--- src/rtl/jtdd2_mcu_ctrl_if.sv ---
// rtl/jtdd2_mcu_ctrl_if.sv - main-CPU bus and sub-CPU handshake signals of the DD2 MCU controller
interface jtdd2_mcu_ctrl_if;
  logic       cen;
  logic       ctrl_cs;
  logic       com_cs;
  logic       main_wrn;
  logic [7:0] main_dout;
  logic       irq_ack;
  logic       mcu_ban;
  logic       mcu_irqmain;
  logic       mcu_halt;
  logic       mcu_nmi_set;
  logic       main_irq;
  logic       main_wait;
  logic [7:0] status_dout;

  modport master (
    output cen, ctrl_cs, com_cs, main_wrn, main_dout, irq_ack, mcu_ban, mcu_irqmain,
    input  mcu_halt, mcu_nmi_set, main_irq, main_wait, status_dout
  );

  modport slave (
    input  cen, ctrl_cs, com_cs, main_wrn, main_dout, irq_ack, mcu_ban, mcu_irqmain,
    output mcu_halt, mcu_nmi_set, main_irq, main_wait, status_dout
  );
endinterface

--- src/rtl/jtdd2_mcu_ctrl.sv ---
// rtl/jtdd2_mcu_ctrl.sv - DD2 sub-CPU halt/NMI/IRQ controller on the main CPU side
// Optional JTDD2_MCU_AUTOHALT_EN: shared-RAM accesses request the bus and stall until granted.
module jtdd2_mcu_ctrl #(
  parameter int NMI_LEN = 4,
  parameter int TIMEOUT = 1024
) (
  input  logic             clk,
  input  logic             rst,
  jtdd2_mcu_ctrl_if.slave  bus
);
  localparam int CW = $clog2(TIMEOUT + 1);
  localparam int NW = $clog2(NMI_LEN + 1);

  localparam logic [1:0] ST_RUN       = 2'd0;
  localparam logic [1:0] ST_HALT_WAIT = 2'd1;
  localparam logic [1:0] ST_HALTED    = 2'd2;
  localparam logic [1:0] ST_RELEASE   = 2'd3;

  logic [1:0]    state_q, state_d;
  logic          halt_req_q, halt_req_d;
  logic          mcu_halt_q, mcu_halt_d;
  logic [NW-1:0] nmi_cnt_q, nmi_cnt_d;
  logic [CW-1:0] wait_cnt_q, wait_cnt_d;
  logic          tmo_q, tmo_d;
  logic          wr_done_q, wr_done_d;
  logic          irqmain_q, irqmain_d;
  logic          irq_pend_q, irq_pend_d;
  logic          auto_req_q, auto_req_d;
  logic          ctrl_wr, req, halted, wait_expired, irq_edge;

  // wr_done blocks repeated writes while main_wrn stays low across several cen pulses
  always_comb begin
    ctrl_wr    = bus.ctrl_cs & bus.cen & ~bus.main_wrn & ~wr_done_q;
    wr_done_d  = bus.main_wrn ? 1'b0 : (wr_done_q | ctrl_wr);
    halt_req_d = ctrl_wr ? bus.main_dout[0] : halt_req_q;

    nmi_cnt_d = nmi_cnt_q;
    if (ctrl_wr && bus.main_dout[1]) begin
      nmi_cnt_d = NW'(NMI_LEN);
    end else if (nmi_cnt_q != '0) begin
      nmi_cnt_d = nmi_cnt_q - NW'(1);
    end

`ifdef JTDD2_MCU_AUTOHALT_EN
    auto_req_d = bus.com_cs & (auto_req_q | (state_q == ST_RUN));
`else
    auto_req_d = 1'b0;
`endif
    req = halt_req_q | auto_req_q;

    state_d = state_q;
    case (state_q)
      ST_RUN:       if (req) state_d = ST_HALT_WAIT;
      ST_HALT_WAIT: begin
        if (!bus.mcu_ban)  state_d = ST_HALTED;
        else if (!req)     state_d = ST_RELEASE;
      end
      ST_HALTED:    if (!req) state_d = ST_RELEASE;
      default: begin
        if (bus.mcu_ban)   state_d = ST_RUN;
        else if (req)      state_d = ST_HALT_WAIT;
      end
    endcase

    // the counter saturates one past the threshold so the flag fires once per wait
    wait_cnt_d = '0;
    if (state_q == ST_HALT_WAIT) begin
      wait_cnt_d = (wait_cnt_q == CW'(TIMEOUT)) ? wait_cnt_q : wait_cnt_q + CW'(1);
    end
    wait_expired = (state_q == ST_HALT_WAIT) && (wait_cnt_q == CW'(TIMEOUT - 1));
    tmo_d        = (tmo_q & ~ctrl_wr) | wait_expired;

    mcu_halt_d = (state_q == ST_HALT_WAIT) | (state_q == ST_HALTED);

    irqmain_d  = bus.mcu_irqmain;
    irq_edge   = bus.mcu_irqmain & ~irqmain_q;
    irq_pend_d = irq_edge ? 1'b1 : (bus.irq_ack ? 1'b0 : irq_pend_q);
  end

  always_ff @(posedge clk) begin
    if (rst) begin
      state_q    <= ST_RUN;
      halt_req_q <= 1'b0;
      mcu_halt_q <= 1'b0;
      nmi_cnt_q  <= '0;
      wait_cnt_q <= '0;
      tmo_q      <= 1'b0;
      wr_done_q  <= 1'b0;
      irqmain_q  <= 1'b0;
      irq_pend_q <= 1'b0;
      auto_req_q <= 1'b0;
    end else begin
      state_q    <= state_d;
      halt_req_q <= halt_req_d;
      mcu_halt_q <= mcu_halt_d;
      nmi_cnt_q  <= nmi_cnt_d;
      wait_cnt_q <= wait_cnt_d;
      tmo_q      <= tmo_d;
      wr_done_q  <= wr_done_d;
      irqmain_q  <= irqmain_d;
      irq_pend_q <= irq_pend_d;
      auto_req_q <= auto_req_d;
    end
  end

  assign halted          = (state_q == ST_HALTED);
  assign bus.mcu_halt    = mcu_halt_q;
  assign bus.mcu_nmi_set = (nmi_cnt_q != '0);
  assign bus.main_irq    = irq_pend_q;
  assign bus.status_dout = {4'b0, tmo_q, irq_pend_q, halted, halt_req_q};
`ifdef JTDD2_MCU_AUTOHALT_EN
  assign bus.main_wait   = bus.com_cs & ~halted;
`else
  assign bus.main_wait   = 1'b0;
`endif
endmodule
--- src/flat_wrapper.sv ---
// flat-port wrapper written by rule: the top's interface ports become plain ports
module jtdd2_mcu_ctrl_flat 
#(
  parameter int NMI_LEN = 4,
  parameter int TIMEOUT = 1024
)
  (clk, rst, bus_cen, bus_ctrl_cs, bus_com_cs, bus_main_wrn, bus_main_dout, bus_irq_ack, bus_mcu_ban, bus_mcu_irqmain, bus_mcu_halt, bus_mcu_nmi_set, bus_main_irq, bus_main_wait, bus_status_dout);
  jtdd2_mcu_ctrl_if bus_i ();
  input  logic clk;
  input  logic rst;
  input wire logic [$bits(bus_i.cen)-1:0] bus_cen;
  input wire logic [$bits(bus_i.ctrl_cs)-1:0] bus_ctrl_cs;
  input wire logic [$bits(bus_i.com_cs)-1:0] bus_com_cs;
  input wire logic [$bits(bus_i.main_wrn)-1:0] bus_main_wrn;
  input wire logic [$bits(bus_i.main_dout)-1:0] bus_main_dout;
  input wire logic [$bits(bus_i.irq_ack)-1:0] bus_irq_ack;
  input wire logic [$bits(bus_i.mcu_ban)-1:0] bus_mcu_ban;
  input wire logic [$bits(bus_i.mcu_irqmain)-1:0] bus_mcu_irqmain;
  output wire logic [$bits(bus_i.mcu_halt)-1:0] bus_mcu_halt;
  output wire logic [$bits(bus_i.mcu_nmi_set)-1:0] bus_mcu_nmi_set;
  output wire logic [$bits(bus_i.main_irq)-1:0] bus_main_irq;
  output wire logic [$bits(bus_i.main_wait)-1:0] bus_main_wait;
  output wire logic [$bits(bus_i.status_dout)-1:0] bus_status_dout;
  assign bus_i.cen = bus_cen;
  assign bus_i.ctrl_cs = bus_ctrl_cs;
  assign bus_i.com_cs = bus_com_cs;
  assign bus_i.main_wrn = bus_main_wrn;
  assign bus_i.main_dout = bus_main_dout;
  assign bus_i.irq_ack = bus_irq_ack;
  assign bus_i.mcu_ban = bus_mcu_ban;
  assign bus_i.mcu_irqmain = bus_mcu_irqmain;
  assign bus_mcu_halt = bus_i.mcu_halt;
  assign bus_mcu_nmi_set = bus_i.mcu_nmi_set;
  assign bus_main_irq = bus_i.main_irq;
  assign bus_main_wait = bus_i.main_wait;
  assign bus_status_dout = bus_i.status_dout;
  jtdd2_mcu_ctrl #(.NMI_LEN(NMI_LEN), .TIMEOUT(TIMEOUT)) u_core (.clk(clk), .rst(rst), .bus(bus_i));
endmodule
--- config.mk ---
export PLATFORM = ihp-sg13g2
export DESIGN_NAME = jtdd2_mcu_ctrl_flat
export DESIGN_NICKNAME = d
export VERILOG_FILES = /design/src/rtl/jtdd2_mcu_ctrl_if.sv /design/src/rtl/jtdd2_mcu_ctrl.sv /design/src/flat_wrapper.sv
export SDC_FILE = /design/constraint.sdc
export NUM_CORES = 1
export LEC_CHECK = 0
export BUFFER_PORTS_ARGS = -buffer_cell sg13g2_buf_2
export CAP_MARGIN = 0
export CORE_MARGIN = 18
export CORE_UTILIZATION = 45
export CTS_CLUSTER_SIZE = 7
export DETAILED_ROUTE_END_ITERATION = 10
export MAX_ROUTING_LAYER = Metal4
export PLACE_DENSITY = 0.73
export SYNTH_ARGS = -nofsm -noshare
export SYNTH_HDL_FRONTEND = slang
export SYNTH_SLANG_ARGS = --single-unit
--- constraint.sdc ---
create_clock -name clk -period 1.2 [get_ports clk]
set_input_delay 0.12 -clock clk [delete_from_list [all_inputs] [get_ports clk]]
set_output_delay 0.12 -clock clk [all_outputs]
set_load 0.01 [all_outputs]
* Yosys cells after proc, flatten, opt, wreduce, memory -nomap -nowiden
Cells that the tools add are included.
** Storage, ports and cells
- Logic and storage cells :: 47
- Input port bits :: 17
- Register bits after elaboration :: 22
- Output and inout port bits :: 12
** Cells by class
- Bitwise operators :: 13
- Reductions and logical operators :: 9
- Multiplexer cells :: 9
- $add $sub $neg :: 2
- Eq/ne operators :: 4
** Operators by type and width (count)
- $add A11 B1 Y11 const B :: 1
- $eq A11 B10 Y1 const B :: 1
- $eq A11 B11 Y1 const B :: 1
- $mux W2 :: 4
- $mux W3 :: 2
- $pmux W2 S3 :: 1
- $reduce_or A2 Y1 :: 3
- $and A1 B1 Y1 :: 5
- $not A1 Y1 :: 5
- $reduce_bool A2 Y1 :: 2
- $or A1 B1 Y1 :: 3
- $reduce_bool A3 Y1 :: 1
- $sub A3 B1 Y3 const B :: 1
- $eq A2 B1 Y1 const B :: 1
- $eq A2 B2 Y1 const B :: 1
- $logic_and A1 B1 Y1 :: 2
- $logic_not A2 Y1 :: 1
- $mux W1 :: 2

* Depth between registers and ports, before layout
Gate-level depths: netlist (run 1).
- Depth after elaboration :: 6
- Gate-level depth with buffers :: 4
- Depth with buffers taken out :: 4

* Worst setup path after synthesis (run 1)
Ideal clock, no wire load.
- Kind :: reg2reg
- Start point :: register u_core.wait_cnt_q[1]
- End point :: register u_core.wait_cnt_q[9]
- Path buffers :: 1
- Stages on the path, launching flop included :: 5
- Setup slack :: 330 ps
- Required time :: 1078 ps
- Arrival :: 748 ps
- Setup time :: 122 ps
- Period minus slack after synthesis :: 870 ps
- Path through :: dfrbpq_1 > nand4_1 > buf_4 > nor3_1 > mux2_1
** Between the ends
- Longest elaborated chain between the ends :: 1
- Elaborated cells between the ends (all ways) :: 2
- Those cells by class :: add/sub: 1; eq/ne: 1
** RTL lines
- start, declared :: RTL line jtdd2_mcu_ctrl.sv:23 : logic [CW-1:0] wait_cnt_q, wait_cnt_d;
- start signal, assigned :: RTL line jtdd2_mcu_ctrl.sv:97 : wait_cnt_q <= wait_cnt_d;
- $add A11 B1 Y11 / $eq A11 B11 Y1 (equally long branches) :: RTL line jtdd2_mcu_ctrl.sv:68 : wait_cnt_d = (wait_cnt_q == CW'(TIMEOUT)) ? wait_cnt_q : wait_cnt_q + CW'(1);
Several ways; a longest one is shown, not always the timed one.
A chain may end at the register's enable or synchronous reset.

* Worst setup path in the final report (run 1)
- Start point :: register u_core.wait_cnt_q[0]
- End point :: register u_core.wait_cnt_q[7]
The elaborated chain is that of the path after synthesis.

==> flow_summary.json, run 1 <==
{
  "synthFlopType": "dfrbpq_1",
  "synth_top_area_cell": "dfrbpq_1",
  "grt_pass1_wl_um": 5160,
  "synth_area_leaders": "dfrbpq_1 (53%), a21oi_1 (4.4%), buf_1 (3.5%)",
  "post-place-cells": 156,
  "synth_seq_cells": 22,
  "cp_cell_sequence": "nand4_1, buf_2, or3_1, a221oi_1",
  "grt_max_degree": 9,
  "drc": 0,
  "globalRoute.totalOverflow": 0,
  "p_per_area_mw_per_mm2": 625,
  "syn_area_per_cell_um2": 16.8,
  "yosysTopAreaCellShare": 0.525,
  "wire_per_inst_um": 18.3,
  "clk_pin_slew_worst_paths_ps": 60,
  "setup_ws_ps": 127,
  "start_util": 0.475,
  "cp_slowest_cell": "dfrbpq_1",
  "fmax_ghz": 0.932,
  "io_buffer_count": 16,
  "p_int_w": 0.00122,
  "worst-path-max-fanout": 8,
  "worstHoldPathType": "in2reg",
  "finalSetupTns_ps": 0,
  "ios": 29,
  "gp_congestion": 0.617,
  "path_buf_inv": 1,
  "period_share": 0.894,
  "ir_drop_mv": 4.86,
  "die_area_mm2": 0.0107,
  "die_h_um": 104,
  "clk_path_buf_depth": 2,
  "core-area_mm2": 0.00432,
  "p_sw_w": 0.000266,
  "synth.distinct_cells": 29,
  "ctsHoldBuffers": 0,
  "drv_fanout": 0,
  "wirelength_um": 2980,
  "cts_setup_buffers": 0,
  "cp_slowest_stage_delay_ps": 250,
  "p_seq_frac": 0.723,
  "cts_root_buf": "buf_2",
  "ant_nets": 0,
  "report.final.setup_viol": 0,
  "synth_cells": 122,
  "areaGrowthSynthToFinish_pct": 15.9,
  "finalMaxSlewViolations": 0,
  "drtIter0Drc": 50,
  "antenna-diode-count": 0,
  "drive_above_1_share": 0.166,
  "antenna_found_initial": 0,
  "whs_ps": 63.7,
  "hold_viol": 0,
  "rsz0062_at_grt": "false",
  "clock-sinks": 22,
  "insertion_delay_ps": 200,
  "grt_use_total": 0.0600,
  "vias": 862,
  "slew_headroom": 0.911,
  "yosysMostFrequentCell": "dfrbpq_1",
  "grt_pass1_vias": 918,
  "fin_nets": 180,
  "leakage_nw": 131,
  "status": "finished, final reports clean",
  "yosysSeqAreaShare": 0.525,
  "place_ws_ps": 157,
  "crit_path_end_kind": "flip-flop",
  "core.rowCount": 17,
  "die_w_um": 104,
  "fill_cells": 240,
  "combPwrFrac": 0.118,
  "min_period_ps": 1070,
  "cts_tree": "done",
  "dr.pass1.iters": 4,
  "cp_top_family": "simple AND/OR/NAND/NOR gates",
  "vias_per_cell": 5.29,
  "syn_area_mm2": 0.00205,
  "arrival_ps": 1130,
  "dp_hpwl_um": 2380,
  "final.setup_skew_ps": 6.35,
  "worst_slew_pin_slew_ps": 224,
  "path_class": "reg2reg",
  "cts_resized": 0,
  "maxCapViolCount": 0,
  "stdcell_count": 163,
  "synthTopCellsByCount": "dfrbpq_1 (22), a21oi_1 (10), buf_1 (10)",
  "cts_made_buffers": 5,
  "cp-start-kind": "flip-flop",
  "power.share.clock": 0.159,
  "yosysWarnings": 1,
  "tap_cells": 0,
  "p_sw_frac": 0.179,
  "crit_required_ps": 1260,
  "cts.htree.levels": 2
}
[path summary, 6_finish.rpt]
path / cells past startpoint / end / start / slack (ps)
worst max register to register: 4 / u_core.wait_cnt_q[7] / u_core.wait_cnt_q[0] / 130
worst min register to register: 2 / u_core.wr_done_q / u_core.wr_done_q / 310
worst max-delay path: 4 / u_core.wait_cnt_q[7] / u_core.wait_cnt_q[0] / 130
worst min-delay path: 2 / u_core.wr_done_q / bus_main_wrn / 60
[cells in the final DEF (no fill, tap or decap), types with 3 or more instances in the layout]
cell type	synthesis	final
nand2b_1	7	7
nor2b_1	3	3
inv_1	6	8
xnor2_1	3	3
dfrbpq_1	22	22
nand4_1	4	4
nand2_1	6	6
mux2_1	3	3
a21oi_1	10	10
nor2_1	8	8
buf_1	10	3
tiehi	1	22
buf_2	0	22
or3_1	3	3
nor3_1	7	7
tielo	1	5
o21ai_1	8	8
or3_2	3	3
[worst register-to-register path: cells and delay by family, from the launching register on]
family,cells,stage delay (ps)
and+or+nand+nor,2,390
DFF,1,250
buffers and inverters,1,180
AOI/OAI and AO/OA,1,120
[power by group through the flow]
stage	registers, W	clock network [W]	logic [W]
floorplan	0.00109	0	0.000123
global placement	0.00109	0	0.000170
detailed placement	0.00109	0	0.000176
CTS	0.00107	0.000246	0.000176
global route	0.00107	0.000279	0.000197
finish	0.00107	0.000237	0.000176
[layer usage]
layer	GRT usage	wire length [µm]
Metal5	-	0
Metal4	0	31
Metal3	0.0639	1270
Metal2	0.115	1680
[final cells by class]
class                      instances  area [µm²]  area share
clock inverter                     2        10.9     0.00458
tie                               27         196      0.0824
sequential                        22        1080       0.453
timing repair buffer              20         176      0.0740
inverter                           6        32.7      0.0137
multi-input combinational         81         840       0.353
clock buffer                       5        45.4      0.0191
[sequential cells by signal (all words and copies together) (netlist names)]
register / cells
u_core.bus.main_irq: 1
u_core.bus.mcu_halt: 1
u_core.halt_req_q: 1
u_core.irqmain_q: 1
u_core.nmi_cnt_q: 3
u_core.state_q: 2
u_core.tmo_q: 1
u_core.wait_cnt_q: 11
u_core.wr_done_q: 1
[logic make-up after synthesis]
logic type	Yosys count	synth area share
buffers and inverters	17	0.0584
xor gates and xnor gates	5	0.0354
DFF	22	0.525
and+or+nand+nor	52	0.248
other	2	0.00707
AOI/OAI and AO/OA	21	0.0999
muxes	3	0.0265
[stage by stage]
| step | cell area (µm²) | util | total power, W |
|---|---|---|---|
| 3_3_place_gp | 2320 | 0.538 | 0.00126 |
| 4_1_cts | 2380 | 0.551 | 0.00150 |
| 2_1_floorplan | 2230 | - | 0.00121 |
| 5_1_grt | 2380 | 0.551 | 0.00155 |
| 3_5_place_dp | 2320 | 0.538 | 0.00127 |
| 6_report | 2380 | 0.551 | 0.00149 |
No activity file was read; power rests on OpenSTA's default activity.
==> inputs of run 2 (changes only) <==
--- a/config.mk
+++ b/config.mk
@@ -5,14 +5,14 @@
 export SDC_FILE = /design/constraint.sdc
 export NUM_CORES = 1
 export LEC_CHECK = 0
-export BUFFER_PORTS_ARGS = -buffer_cell sg13g2_buf_2
 export CAP_MARGIN = 0
 export CORE_MARGIN = 18
 export CORE_UTILIZATION = 45
 export CTS_CLUSTER_SIZE = 7
 export DETAILED_ROUTE_END_ITERATION = 10
+export DONT_BUFFER_PORTS = 1
 export MAX_ROUTING_LAYER = Metal4
-export PLACE_DENSITY = 0.73
+export PLACE_DENSITY = 0.66
 export SYNTH_ARGS = -nofsm -noshare
 export SYNTH_HDL_FRONTEND = slang
 export SYNTH_SLANG_ARGS = --single-unit
==> constraint.sdc (replaced) <==
create_clock -name clk -period 1.3 [get_ports clk]
set_input_delay 0.13 -clock clk [delete_from_list [all_inputs] [get_ports clk]]
set_output_delay 0.13 -clock clk [all_outputs]
set_load 0.01 [all_outputs]
==> run 2 against run 1 <==
Against the previous run: combinational power down 23%; core utilization down 1.8 points; largest cell class unchanged; clock power down 7%; critical endpoint is now u_core.wait_cnt_q[5]; sequential share of layout area up 1.6 points; via count down 3.0%; critical path depth unchanged; worst setup slack better by 26 ps; largest power group unchanged; first-iteration DRC count down 18%.
==> flow_summary.json, run 2 (synthesized netlist as in run 1, its figures left out) <==
{
  "status": "finished, final reports clean",
  "final.setup_skew_ps": 1.68,
  "fin_nets": 168,
  "cts_tree": "done",
  "antenna_found_initial": 0,
  "globalRoute.totalOverflow": 0,
  "top_regs": "u_core.wait_cnt_q: 11 flops, u_core.nmi_cnt_q: 3 flops, u_core.state_q: 2 flops",
  "core.rowCount": 17,
  "maxCapViolCount": 0,
  "stdcell_count": 151,
  "crit_path_end_kind": "flip-flop",
  "drv_fanout": 0,
  "antenna-diode-count": 0,
  "grt_use_total": 0.0608,
  "p_per_area_mw_per_mm2": 587,
  "vias": 836,
  "crit_required_ps": 1380,
  "worstHoldStart": "bus_main_dout[0]",
  "io_buffer_count": 0,
  "gp_congestion": 0.615,
  "areaGrowthSynthToFinish_pct": 12.0,
  "tap_cells": 0,
  "clk_path_buf_depth": 2,
  "drc": 0,
  "worst_slew_pin_slew_ps": 357,
  "cts.htree.levels": 2,
  "fill_cells": 261,
  "hold-path-endpoint": "u_core.halt_req_q",
  "crit_start": "u_core.wait_cnt_q[0]",
  "rsz0062_at_grt": "false",
  "register_area_mm2": 0.00108,
  "die_area_mm2": 0.0107,
  "cts_root_buf": "buf_2",
  "wirelength_um": 3080,
  "dr.pass1.iters": 3,
  "grt_max_degree": 10,
  "path_class": "reg2reg",
  "drtIter0Drc": 41,
  "arrival_ps": 1230,
  "wire_per_inst_um": 20.4,
  "ant_nets": 0,
  "multi_input_area_um2": 840,
  "fmax_ghz": 0.872,
  "power_w": 0.00135,
  "period_share": 0.882,
  "grt_pass1_wl_um": 5000,
  "finalMaxSlewViolations": 0,
  "ios": 29,
  "finalSetupTns_ps": 0,
  "post-place-cells": 139,
  "vias_per_cell": 5.54,
  "cts_resized": 0,
  "start_util": 0.475,
  "clock-sinks": 22,
  "largest_reg_flops": 11,
  "insertion_delay_ps": 200,
  "rr_startpoint": "u_core.wait_cnt_q[0]",
  "clk_pin_slew_worst_paths_ps": 60,
  "r2r_end": "u_core.wait_cnt_q[5]",
  "drive_above_1_share": 0.0728,
  "slew_headroom": 0.858,
  "report.final.setup_viol": 0,
  "ir_drop_mv": 2.90,
  "dp_hpwl_um": 2320,
  "cp-start-kind": "flip-flop",
  "grt_pass1_vias": 843,
  "leakage_nw": 132,
  "ff2ff_setup_slack_ps": 150,
  "final_cell_mix": "dfrbpq_1 (22), tiehi (22), a21oi_1 (10)",
  "r2r_cells": 4,
  "cts_setup_buffers": 0,
  "worst-path-max-fanout": 7,
  "min_period_ps": 1150,
  "cts_made_buffers": 5,
  "ctsHoldBuffers": 2,
  "die_h_um": 104,
  "largest_register": "u_core.wait_cnt_q",
  "holdPathStages": 2,
  "die_w_um": 104,
  "hold_viol": 0,
  "core-area_mm2": 0.00432,
  "worstHoldPathType": "in2reg"
}
==> run 2: changes by cell type in the layout (fill, tap and decap cells not counted) <==
cell | previous run | this run
buf_2 | 22 | 6
dlygate4sd3_1 | 0 | 4
==> run 2: how the worst max path moves through the flow <==
| stage | to |
|---|---|
| after floorplan | u_core.wait_cnt_q[9] |
| after global placement | u_core.wait_cnt_q[5] |
| after detailed placement | u_core.wait_cnt_q[5] |
| after CTS | u_core.wait_cnt_q[5] |
| after global routing | u_core.wait_cnt_q[5] |
| final | u_core.wait_cnt_q[5] |
==> run 2: metal layers <==
metal,vias up,track usage,wire [µm]
Metal3,8,0.0639,1330
Metal5,-,-,0
Metal1,459,-,-
Metal2,369,0.118,1720
Metal4,0,0,31
==> run 2: critical path, stage by stage (launching register included) <==
cell	delay [ps]
dfrbpq_1	260
nand4_1	340
buf_2	190
or3_2	170
a21oi_1	70
==> run 2: area by class of cell <==
cell class	count	share of cell area
Clock buffer	5	0.0197
Clock inverter	2	0.00474
Inverter	6	0.0142
Multi-Input combinational cell	81	0.365
Sequential cell	22	0.469
Tie cell	27	0.0852
Timing Repair Buffer	8	0.0418
==> run 2: power breakdown <==
group,internal [W],switching (W),total (W)
Combinational,0.0000644,0.0000705,0.000135
Sequential,0.000967,0.0000279,0.000995
Clock,0.0000813,0.000138,0.000220
==> run 2: metrics by stage <==
| stage | hold slack (ps) | utilization | worst slack (ps) | instance area (µm²) |
|---|---|---|---|---|
| 4_1_cts | 2.69 | 0.523 | 142 | 2260 |
| 2_1_floorplan | 189 | - | 430 | 2230 |
| 3_5_place_dp | 188 | 0.503 | 172 | 2170 |
| 5_1_grt | 4.91 | 0.532 | 63.1 | 2300 |
| 3_3_place_gp | 188 | 0.503 | 222 | 2170 |
| 6_report | 36.4 | 0.532 | 153 | 2300 |
==> inputs of run 3 (changes only) <==
--- a/config.mk
+++ b/config.mk
@@ -7,12 +7,11 @@
 export LEC_CHECK = 0
 export CAP_MARGIN = 0
 export CORE_MARGIN = 18
-export CORE_UTILIZATION = 45
+export CORE_UTILIZATION = 30
 export CTS_CLUSTER_SIZE = 7
 export DETAILED_ROUTE_END_ITERATION = 10
 export DONT_BUFFER_PORTS = 1
 export MAX_ROUTING_LAYER = Metal4
-export PLACE_DENSITY = 0.66
 export SYNTH_ARGS = -nofsm -noshare
 export SYNTH_HDL_FRONTEND = slang
 export SYNTH_SLANG_ARGS = --single-unit
==> run 3 against run 2 <==
Against the previous run: critical path type unchanged; sequential share of layout area increased by 0.11 points; critical path depth stayed put; worst hold slack worse by 35 ps; sequential power about the same; via count is 4.1% lower; clock skew hardly changed; die area rose by 31%.
==> flow_summary.json, run 3 (synthesized netlist as in run 1, its figures left out) <==
{
  "crit_path_end_kind": "flip-flop",
  "final_core_util": 0.352,
  "rsz0062_at_grt": "false",
  "crit_required_ps": 1370,
  "combPwrFrac": 0.092,
  "grt_use_total": 0.0469,
  "r2r_cells": 4,
  "vias": 802,
  "top_regs": "u_core.wait_cnt_q: 11 flops, u_core.nmi_cnt_q: 3 flops, u_core.state_q: 2 flops",
  "insertion_delay_ps": 190,
  "cp_slowest_cell": "nand4_1",
  "period_share": 0.861,
  "finalMaxSlewViolations": 0,
  "cts_made_buffers": 5,
  "start_util": 0.315,
  "holdPathStages": 1,
  "dp_hpwl_um": 2440,
  "worstHoldPathType": "in2reg",
  "metal2_length_um": 1600,
  "cts.htree.levels": 2,
  "leakage_nw": 269,
  "slew_headroom": 0.866,
  "p_per_area_mw_per_mm2": 620,
  "core-area_mm2": 0.00652,
  "status": "finished, final reports clean",
  "tap_cells": 0,
  "clk_pin_slew_worst_paths_ps": 40,
  "grt_pass1_vias": 874,
  "die_w_um": 119,
  "ant_nets": 0,
  "drc": 0,
  "largest_reg_flops": 11,
  "die_area_mm2": 0.0141,
  "vias_per_cell": 5.42,
  "fmax_ghz": 0.894,
  "cp-start-kind": "flip-flop",
  "final.setup_skew_ps": 1.86,
  "min_period_ps": 1120,
  "ir_drop_mv": 2.29,
  "fin_nets": 165,
  "drive_above_1_share": 0.0676,
  "p_sw_frac": 0.171,
  "cts_resized": 0,
  "core.rowCount": 21,
  "cp_slowest_stage_delay_ps": 320,
  "areaGrowthSynthToFinish_pct": 11.8,
  "cp_cell_sequence": "nand4_1, buf_1, or3_2, a21oi_1",
  "clock-sinks": 22,
  "report.final.setup_viol": 0,
  "path_class": "reg2reg",
  "cts_root_buf": "buf_4",
  "wire_per_inst_um": 20.9,
  "p_sw_w": 0.000243,
  "io_buffer_count": 0,
  "cts_tree": "done",
  "drv_fanout": 0,
  "hold_viol": 0,
  "die_h_um": 119,
  "worst-path-max-fanout": 7,
  "grt_max_degree": 8,
  "worst_slew_pin_slew_ps": 335,
  "gp_congestion": 0.616,
  "ios": 29,
  "maxCapViolCount": 0,
  "wirelength_um": 3100,
  "drtIter0Drc": 67,
  "wl_metal4_um": 31,
  "p_int_w": 0.00118,
  "arrival_ps": 1180,
  "largest_register": "u_core.wait_cnt_q",
  "dr.pass1.iters": 4,
  "p_seq_frac": 0.704,
  "finalSetupTns_ps": 0,
  "power.share.clock": 0.204,
  "antenna_found_initial": 0,
  "final_cell_mix": "dfrbpq_1 (22), tiehi (22), a21oi_1 (10)",
  "clk_path_buf_depth": 2,
  "antenna-diode-count": 0,
  "wl_metal3_um": 1470,
  "globalRoute.totalOverflow": 0,
  "grt_pass1_wl_um": 5310
}
[run 3: changes by cell type in the layout (fill, tap and decap cells not counted)]
| cell | previous run | this run |
|---|---|---|
| buf_1 | 3 | 2 |
| dlygate4sd3_1 | 4 | 3 |
| buf_4 | 0 | 5 |
| buf_2 | 6 | 0 |
[run 3: timing repair]
item | 4_1_cts | 5_1_grt
hold buffers | 3 | 0
endpoints found under the hold margin | 7 | 0
setup buffers | 0 | 0
[run 3: worst paths after layout]
kind | from | slack, ps | end
max | u_core.wait_cnt_q[0] | 180 | u_core.wait_cnt_q[5]
min | rst | 1 | u_core.nmi_cnt_q[1]
max reg2reg | u_core.wait_cnt_q[0] | 180 | u_core.wait_cnt_q[5]
min reg2reg | u_core.wr_done_q | 320 | u_core.wr_done_q
[run 3: final cells by class]
type / instances / area [µm²]
fill: 429 / 4220
timing repair buffer: 5 / 63.5
multi-input combinational: 81 / 840
tie: 27 / 196
inverter: 6 / 32.7
sequential: 22 / 1080
clock buffer: 5 / 72.6
clock inverter: 2 / 10.9
[run 3: metal layers]
metal | vias to the layer above | track usage | part of all wire
Metal4 | 0 | 0 | 0.010
Metal1 | 455 | - | -
Metal3 | 3 | 0.0561 | 0.47
Metal2 | 344 | 0.0815 | 0.52
Metal5 | - | - | 0
[run 3: critical path: cells and delay by family (launching register included)]
family / cells / cell delay [ps]
AND/OR/NAND/NOR: 2 / 500
AO/OA/AOI/OAI: 1 / 70
flip-flops: 1 / 240
buffers and inverters: 1 / 190
[run 3: power groups by stage]
stage / combinational [W] / clock (W) / sequential (W)
6_report: 0.000131 / 0.000290 / 0.00100
5_1_grt: 0.000146 / 0.000331 / 0.00100
4_1_cts: 0.000130 / 0.000305 / 0.00100
3_5_place_dp: 0.000122 / 0 / 0.00101
3_3_place_gp: 0.000118 / 0 / 0.00101
2_1_floorplan: 0.000113 / 0 / 0.00101
[run 3: stage by stage]
stage / total power (W) / cells / setup slack (ps) / cell area, µm² / hold WS [ps]
floorplan: 0.00112 / 147 / 430 / 2230 / 189
global placement: 0.00113 / 138 / 218 / 2160 / 189
detailed placement: 0.00114 / 138 / 193 / 2160 / 190
CTS: 0.00144 / 148 / 170 / 2290 / 1.75
global route: 0.00148 / 148 / 73.6 / 2290 / 2.63
finish: 0.00142 / 148 / 181 / 2290 / 1.43
